### config.mk
export PLATFORM = ihp-sg13g2
export DESIGN_NAME = uart_rx_flat
export DESIGN_NICKNAME = d
export VERILOG_FILES = /design/src/rtl/uart_rx_if.sv /design/src/rtl/uart_rx.sv /design/src/flat_wrapper.sv
export SDC_FILE = /design/constraint.sdc
export NUM_CORES = 1
export LEC_CHECK = 0
export BUFFER_PORTS_ARGS = -buffer_cell sg13g2_buf_2
export CORE_AREA = 22 22 85 88
export DETAILED_ROUTE_END_ITERATION = 10
export DIE_AREA = 0 0 107 110
export GPL_ROUTABILITY_DRIVEN = 0
export PLACE_DENSITY = 0.72
export SYNTH_ARGS = -nofsm -noshare
export SYNTH_HDL_FRONTEND = slang
export SYNTH_SLANG_ARGS = --single-unit
export TNS_END_PERCENT = 1
### constraint.sdc
create_clock -name CLK -period 1.58 [get_ports CLK]
set_clock_uncertainty 0.1 [all_clocks]
set_input_delay 0.079 -clock CLK [delete_from_list [all_inputs] [get_ports CLK]]
set_output_delay 0.079 -clock CLK [all_outputs]
set_load 0.005 [all_outputs]
### src/rtl/uart_rx_if.sv
// uart_rx_if: receive-side bundle of the serial receiver.
//   rx            serial line into the receiver (idle high)
//   data/valid    received byte and its valid flag, held until accepted
//   ready         consumer accepts the byte when valid&ready at a clock edge
//   framing_error one-cycle pulse, stop bit sampled low
//   overrun       one-cycle pulse, byte completed while the previous one was pending
//   busy          receiver is inside a frame
// slave  = receiver side, master = line driver / byte consumer side.
interface uart_rx_if;
  logic       rx;
  logic [7:0] data;
  logic       valid;
  logic       ready;
  logic       framing_error;
  logic       overrun;
  logic       busy;

  modport slave (
    input  rx, ready,
    output data, valid, framing_error, overrun, busy
  );

  modport master (
    output rx, ready,
    input  data, valid, framing_error, overrun, busy
  );
endinterface

### src/rtl/uart_rx.sv
// uart_rx: serial receiver, 1 start (0) + 8 data bits MSB-first + 1 stop (1).
// Ports:
//   CLK          clock, rising edge
//   ASYNCRESETN  asynchronous active-low reset
//   port         uart_rx_if.slave (rx in, ready in; data/valid/framing_error/
//                overrun/busy out, all registered)
// CLKS_PER_BIT sets the bit period; 1 matches a transmitter that shifts one
// bit per clock, in which case frames may arrive back to back with no gap.
module uart_rx #(
  parameter int CLKS_PER_BIT = 1
) (
  input  logic CLK,
  input  logic ASYNCRESETN,
  uart_rx_if.slave port
);
  localparam int N    = CLKS_PER_BIT;
  localparam int HALF = (N - 1) / 2;
  localparam int CW   = (N > 1) ? $clog2(N) : 1;
  localparam logic [CW-1:0] CNT_BIT  = CW'(N - 1);
  localparam logic [CW-1:0] CNT_HALF = CW'((HALF > 0) ? HALF - 1 : 0);

  typedef enum logic [1:0] {IDLE, START, DATA, STOP} state_t;

  state_t          state;
  logic [CW-1:0]   cnt;
  logic [2:0]      bitidx;
  logic [7:0]      shift;
  logic            armed;
  logic [7:0]      data_q;
  logic            valid_q;
  logic            fe_q;
  logic            ov_q;
  logic            busy_q;

  assign port.data          = data_q;
  assign port.valid         = valid_q;
  assign port.framing_error = fe_q;
  assign port.overrun       = ov_q;
  assign port.busy          = busy_q;

  always_ff @(posedge CLK or negedge ASYNCRESETN) begin
    if (!ASYNCRESETN) begin
      state   <= IDLE;
      cnt     <= '0;
      bitidx  <= '0;
      shift   <= '0;
      armed   <= 1'b0;
      data_q  <= '0;
      valid_q <= 1'b0;
      fe_q    <= 1'b0;
      ov_q    <= 1'b0;
      busy_q  <= 1'b0;
    end else begin
      fe_q <= 1'b0;
      ov_q <= 1'b0;
      // Accept; a delivery in the STOP branch below overrides this.
      if (valid_q && port.ready) valid_q <= 1'b0;

      case (state)
        IDLE: begin
          // armed only rises on a high line, so a line stuck low after a
          // framing error or reset can never look like a stream of starts.
          if (port.rx) armed <= 1'b1;
          if (armed && !port.rx) begin
            busy_q <= 1'b1;
            bitidx <= '0;
            if (HALF == 0) begin
              state <= DATA;
              cnt   <= CNT_BIT;
            end else begin
              state <= START;
              cnt   <= CNT_HALF;
            end
          end
        end

        START: begin
          if (cnt != '0) begin
            cnt <= cnt - 1'b1;
          end else if (!port.rx) begin
            // Mid-bit confirm of the start bit; data sampling is now centred.
            state  <= DATA;
            cnt    <= CNT_BIT;
            bitidx <= '0;
          end else begin
            state  <= IDLE;
            busy_q <= 1'b0;
          end
        end

        DATA: begin
          if (cnt != '0) begin
            cnt <= cnt - 1'b1;
          end else begin
            shift <= {shift[6:0], port.rx};
            cnt   <= CNT_BIT;
            if (bitidx == 3'd7) state <= STOP;
            else                bitidx <= bitidx + 1'b1;
          end
        end

        STOP: begin
          if (cnt != '0) begin
            cnt <= cnt - 1'b1;
          end else begin
            // Back to IDLE right away so a start bit in the very next cycle
            // is caught (gapless frames at one clock per bit).
            state  <= IDLE;
            busy_q <= 1'b0;
            if (port.rx) begin
              if (!valid_q || port.ready) begin
                data_q  <= shift;
                valid_q <= 1'b1;
              end else begin
                ov_q <= 1'b1;
              end
            end else begin
              fe_q  <= 1'b1;
              armed <= 1'b0;
            end
          end
        end

        default: begin
          state  <= IDLE;
          busy_q <= 1'b0;
        end
      endcase
    end
  end
endmodule

### src/flat_wrapper.sv
// flat-port wrapper written by rule: the top's interface ports become plain ports
module uart_rx_flat 
#(
  parameter int CLKS_PER_BIT = 1
)
  (CLK, ASYNCRESETN, port_rx, port_ready, port_data, port_valid, port_framing_error, port_overrun, port_busy);
  uart_rx_if port_i ();
  input  logic CLK;
  input  logic ASYNCRESETN;
  input wire logic [$bits(port_i.rx)-1:0] port_rx;
  input wire logic [$bits(port_i.ready)-1:0] port_ready;
  output wire logic [$bits(port_i.data)-1:0] port_data;
  output wire logic [$bits(port_i.valid)-1:0] port_valid;
  output wire logic [$bits(port_i.framing_error)-1:0] port_framing_error;
  output wire logic [$bits(port_i.overrun)-1:0] port_overrun;
  output wire logic [$bits(port_i.busy)-1:0] port_busy;
  assign port_i.rx = port_rx;
  assign port_i.ready = port_ready;
  assign port_data = port_i.data;
  assign port_valid = port_i.valid;
  assign port_framing_error = port_i.framing_error;
  assign port_overrun = port_i.overrun;
  assign port_busy = port_i.busy;
  uart_rx #(.CLKS_PER_BIT(CLKS_PER_BIT)) u_core (.CLK(CLK), .ASYNCRESETN(ASYNCRESETN), .port(port_i));
endmodule
==> results of run 1 <==
-- worst reg2reg max path, delay by kind of cell (launching register included) --
| family | cells | stage delay, ns |
|---|---|---|
| muxes | 1 | 0.22 |
| buffers and inverters | 1 | 0.23 |
| and+or+nand+nor | 1 | 0.19 |
| DFF | 1 | 0.25 |
-- path summary, 6_finish.rpt --
check | depth (start not counted) | slack (ns) | startpoint | endpoint
min reg2reg | 2 | 0.22 | u_core.bitidx[2] | u_core.bitidx[0]
max | 5 | 0.43 | port_rx | u_core.port.data[5]
min | 2 | 0.22 | u_core.bitidx[2] | u_core.bitidx[0]
max reg2reg | 3 | 0.48 | u_core.state[1] | u_core.shift[6]
max in group asynchronous | 3 | 0.78 | ASYNCRESETN | u_core.port.data[5]
min in group asynchronous | 2 | 0.34 | ASYNCRESETN | u_core.shift[7]
-- layer usage --
layer   up-vias  routed length (µm)  track usage, %
Metal1      335                   -               -
Metal2      261                1540            9.15
Metal3        4                1120            5.48
Metal4        0                  11               0
Metal5        -                   0               0
-- metrics by stage --
stage | utilization (%) | worst slack [ns] | std cells
global placement | 49.8 | 0.521 | 93
detailed placement | 49.8 | 0.486 | 93
global route | 52.4 | 0.361 | 103
CTS | 52.4 | 0.420 | 103
finish | 52.4 | 0.431 | 103
floorplan | - | 0.704 | 75
-- placed cells by master (no fill, tap or decap), drive strengths merged --
cell         instances
a21oi                4
a22oi                1
and2                 1
and4                 1
buf                 25
dfrbpq              26
dlygate4sd3          3
inv                  5
mux2                16
nand2                3
nand2b               1
nand3                2
nor2                 4
nor2b                2
nor3                 2
o21ai                5
or2                  2
-- sequential cells by signal, summed over array words and instances (netlist names) --
name,cells
u_core.armed,1
u_core.port.valid,1
u_core.bitidx,3
u_core.port.data,8
u_core.shift,8
u_core.port.framing_error,1
u_core.port.overrun,1
u_core.state,2
u_core.port.busy,1
-- cells by family after synthesis --
| logic type | count (synthesis) | synth area share (%) |
|---|---|---|
| AO/OA/AOI/OAI | 10 | 4.90 |
| buffers and inverters | 5 | 3.37 |
| AND/OR/NAND/NOR | 18 | 8.75 |
| multiplexers | 16 | 15.5 |
| flip-flops | 26 | 67.5 |
-- area by class of cell --
type | instances | area [µm²]
repair buffers | 23 | 221
inverters | 3 | 16.3
clock buffers | 5 | 45.4
fillers | 229 | 1920
flip-flops and latches | 26 | 1270
multi-input cells | 44 | 550
clock inverters | 2 | 10.9
-- report_power, final --
group / switching [mW] / total [mW] / internal (mW)
sequential: 0.126 / 1.41 / 1.28
clock: 0.129 / 0.197 / 0.0674
combinational: 0.178 / 0.468 / 0.290
total: 0.434 / 2.07 / 1.64
==> summary.md, run 1 <==
| Metric | Value |
|---|---|
| Placed cell areas | `between 2000 and 2500 µm²` |
| Most frequent cells after synthesis | `26 x dfrbpq_1, 15 x mux2_1, 5 x o21ai_1` |
| Worst Setup Start Kind | `input port` |
| Fin Hold WS | `between 0.2 and 0.25 ns` |
| Crit path time final | `1.15 ns` |
| Setup TNS | `0 ns` |
| Drt drc | `0` |
| Yosys cell types | `18` |
| Grt ovf | `0` |
| Placement Rows | `17` |
| Slowest-stage cell, CP | `dlygate4sd3_1` |
| Worst-Margin Slew | `~0.24 ns` |
| Top-area cell type share of the netlist area | `67.5%` |
| PortBufs | `15` |
| Post-synth top area cell | `dfrbpq_1` |
| Design area | `around 2100 µm²` |
| Pwr Total | `2.07 mW` |
| Postcts setup bufs | `0` |
| IO Count | `16` |
| Worst-Skew Late Latency | `~0.2 ns` |
| Clock sink count | `26` |
| Core ar. | `4040 µm²` |
| Count of final hold-check violations | `0` |
| Slew HR | `between 90 and 100%` |
| Routed wire per std cell | `25.9 µm` |
| Power per cell area | `between 900 and 1000 nW/µm²` |
| Clk slew on worst S/H paths | `approximately 0.07 ns` |
| WS Path Type | `in2reg` |
| Post-synthesis sequential area ratio | `67.5%` |
| Detail Placement HPWL | `approximately 2.0 mm` |
| Final Max Tran Viols | `0` |
| Leak | `between 100 and 150 nW` |
| Buf/Inv on CP | `2` |
| Die width | `around 110 µm` |
| Critical path data required time | `approximately 1.6 ns` |
| Die height | `roughly 110 µm` |
| Post-route ant nets | `0` |
| Root buf cell | `buf_2` |
| Nets@finish | `~110` |
| Via-to-Cell Ratio | `between 5 and 6` |
| Cell Chain, Critical Path | `dlygate4sd3_1, buf_2, nand3_1, nor2b_2, mux2_1` |
| IR Drop Worst-Case VDD | `~3.5 mV` |
| Post-CTS Hold Buffers | `3` |
| H-tree Lvls | `2` |
| Largest net degree at the start of global routing | `9` |
| Synthesized Nets | `between 70 and 80` |
| Starting Density | `46.7%` |
| Max Freq | `just under 0.9 GHz` |
| Largest cells by area after synthesis | `dfrbpq_1 68%, mux2_1 14%, buf_8 2.5%, o21ai_1 2.4%, a21oi_1 1.9%` |
| Ant diodes | `0` |
| CTS resizes | `0` |
| Initial antenna violation count | `0` |
| 1st-iter DRT viols | `45` |
| Via count | `600` |
| Delay-heaviest family, CP | `buffers and inverters` |
| Mapped Cells | `75` |
| Tap Cells | `0` |
| Final period utilization | `72.8%` |
| Critical Path Max Stage Delay | `~0.35 ns` |
| Worst hold path class | `reg2reg` |
| First-pass GRT wire length | `about 4.2 mm` |
| Run status | `complete, no violations` |
| Share of layout cells above drive strength 1 | `between 20% and 30%` |
| WL final | `2.67 mm` |
| Final-report setup violation count | `0` |
| Main flop type after synthesis | `dfrbpq_1` |
| Max-fanout violation count | `0` |
| Post-Syn Area | `1890 µm²` |
| CP endpoint kind | `register` |
| Max clock buf depth | `2` |
| RSZ-0062 raised after global routing | `no` |
| First drt pass iteration count | `4` |
| Syn avg cell area | `25.2 µm²` |
| CTS tree | `done` |
| YS warnings | `1` |
| Yosys reg bits | `26` |
| Die area | `between 10000 and 15000 µm²` |
| Vias in the first global route | `approximately 650` |
| Most frequent cell after synthesis | `dfrbpq_1` |
| All-Layer GR Usage | `under 10%` |
| Area Overhead vs Synth | `12.2%` |
| Max Cap Viol | `0` |
| Crit Path Max Fanout | `8` |
| CTS buffer count | `5` |
| Worst Path Arrival | `1.14 ns` |
Power figures use the tool's default switching activity.
==> inputs of run 2 (changes only) <==
==> constraint.sdc (replaced) <==
create_clock -name CLK -period 1.1 [get_ports CLK]
set_clock_uncertainty 0.1 [all_clocks]
set_input_delay 0.055 -clock CLK [delete_from_list [all_inputs] [get_ports CLK]]
set_output_delay 0.055 -clock CLK [all_outputs]
set_load 0.005 [all_outputs]
==> summary.md, run 2 (same netlist as run 1, synthesis figures left out) <==
| Metric | Value |
|---|---|
| Run status | `complete, no violations` |
| Clk slew on worst S/H paths | `around 0.070 ns` |
| Critical Path End | `u_core.port.data[7]` |
| IO Count | `16` |
| Max Cap Viol | `0` |
| Share of layout cells above drive strength 1 | `between 20 and 25%` |
| Final Non-Filler Cells | `104` |
| Final period utilization | `between 90% and 100%` |
| CP endpoint kind | `register` |
| Slew HR | `91.0%` |
| Worst Path Arrival | `slightly above 1 ns` |
| Critical Path Max Stage Delay | `0.35 ns` |
| Clock sink count | `26` |
| Tap Cells | `0` |
| Placement Rows | `17` |
| Count of final hold-check violations | `0` |
| CTS buffer count | `5` |
| Slowest-stage cell, CP | `dlygate4sd3_1` |
| WS Path Type | `in2reg` |
| Final Max Tran Viols | `0` |
| Root buf cell | `buf_2` |
| Post-route ant nets | `0` |
| Via count | `~620` |
| Max-fanout violation count | `0` |
| Detail Placement HPWL | `between 2 and 2.5 mm` |
| Largest net degree at the start of global routing | `9` |
| PortBufs | `15` |
| Worst reg2reg setup slack | `0.10 ns` |
| Crit Path Max Fanout | `8` |
| Power per cell area | `about 1400 nW/µm²` |
| R2r startpoint | `u_core.state[1]` |
| WL final | `~2.7 mm` |
| Core Util, Final | `a little over half` |
| Reg2Reg Depth | `3` |
| Via-to-Cell Ratio | `5.99` |
| Nets@finish | `roughly 110` |
| Die height | `approximately 110 µm` |
| RSZ-0062 raised after global routing | `no` |
| Delay-heaviest family, CP | `buffers and inverters` |
| Core ar. | `between 4000 and 5000 µm²` |
| Reg2reg end | `u_core.shift[0]` |
| Initial antenna violation count | `0` |
| H-tree Lvls | `2` |
| Starting Density | `between 40% and 50%` |
| 1st-iter DRT viols | `35` |
| Critical path data required time | `between 1 and 1.5 ns` |
| Area Overhead vs Synth | `13.5%` |
| Grt ovf | `0` |
| Drt drc | `0` |
| Worst Setup Start Kind | `input port` |
| Design area | `2140 µm²` |
| Critical Path Stages | `6` |
| Placed cell areas | `a little over 2000 µm²` |
| All-Layer GR Usage | `approximately 3.5%` |
| Max clock buf depth | `2` |
| Commonest non-fill, non-tap cell in the layout | `dfrbpq_1` |
| Max Freq | `0.962 GHz` |
| Commonest non-fill, non-tap cells in the layout | `26 x dfrbpq_1, 20 x buf_2, 15 x mux2_1` |
| Placed insts | `94` |
| Leak | `around 130 nW` |
| CTS tree | `done` |
| Crit path time final | `between 1 and 1.5 ns` |
| Pwr Total | `2.99 mW` |
| Worst-Skew Late Latency | `0.21 ns` |
| Setup TNS | `0 ns` |
| Cell Chain, Critical Path | `dlygate4sd3_1, buf_2, nand3_1, nor2b_2, buf_8, mux2_1` |
| First drt pass iteration count | `4` |
| Worst hold path class | `reg2reg` |
| Routed wire per std cell | `26.4 µm` |
| Ant diodes | `0` |
| Final-report setup violation count | `0` |
| IR Drop Worst-Case VDD | `between 7 and 8 mV` |
| Critical path startpoint | `port_rx` |
| Worst-Margin Slew | `approximately 0.23 ns` |
| First-pass GRT wire length | `slightly above 4 mm` |
| Postcts setup bufs | `0` |
| Die width | `between 100 and 150 µm` |
| Vias in the first global route | `around 620` |
| Buf/Inv on CP | `3` |
| Die area | `around 12000 µm²` |
==> run 2: cell count changes in the layout (fill, tap and decap cells not counted) <==
cell,delta
buf_8,+1
==> run 2: where the power goes <==
part           internal [mW]  switching (mW)  total [mW]
Clock                 0.0968           0.186       0.283
Sequential              1.84           0.186        2.02
Combinational          0.431           0.254       0.685
Total                   2.37           0.626        2.99
==> run 2: final cells by class <==
| cell class | count | area [µm²] |
|---|---|---|
| Sequential cell | 26 | 1270 |
| Inverter | 3 | 16.3 |
| Clock buffer | 5 | 45.4 |
| Timing Repair Buffer | 24 | 245 |
| Clock inverter | 2 | 10.9 |
| Fill cell | 208 | 1900 |
| Multi-Input combinational cell | 44 | 550 |
==> run 2: worst min path at each step <==
stage                startpoint                   endpoint  depth (start not counted)
2_1_floorplan           port_rx  u_core.port.framing_error                          1
5_1_grt        u_core.port.busy           u_core.port.busy                          2
3_3_place_gp            port_rx  u_core.port.framing_error                          2
4_1_cts        u_core.bitidx[2]           u_core.bitidx[0]                          2
3_5_place_dp            port_rx  u_core.port.framing_error                          2
6_report       u_core.bitidx[2]           u_core.bitidx[0]                          2
==> run 2: timing repair <==
action                                  in CTS  in global routing
endpoints found under the hold margin        7                  0
hold buffers                                 3                  0
endpoints found under the setup margin       0                  0
resized for setup                            0                  0
==> run 2: worst reg2reg max path: stages, from the launching register on <==
cell and delay [ns]:
dfrbpq_1 0.25, nor2b_2 0.19, buf_1 0.16, mux2_2 0.20
==> run 2: per-stage QoR <==
stage          setup slack, ns  hold slack [ns]
2_1_floorplan            0.224          0.00970
3_3_place_gp             0.156            0.134
3_5_place_dp             0.120            0.135
4_1_cts                 0.0649            0.214
5_1_grt                 0.0548            0.241
6_report                0.0606            0.217
==> run 2: routing by layer <==
| metal | wire length [µm] | GRT usage (%) |
|---|---|---|
| Metal2 | 1470 | 8.70 |
| Metal3 | 1180 | 5.64 |
| Metal4 | 93 | 0 |
| Metal5 | 0 | 0 |
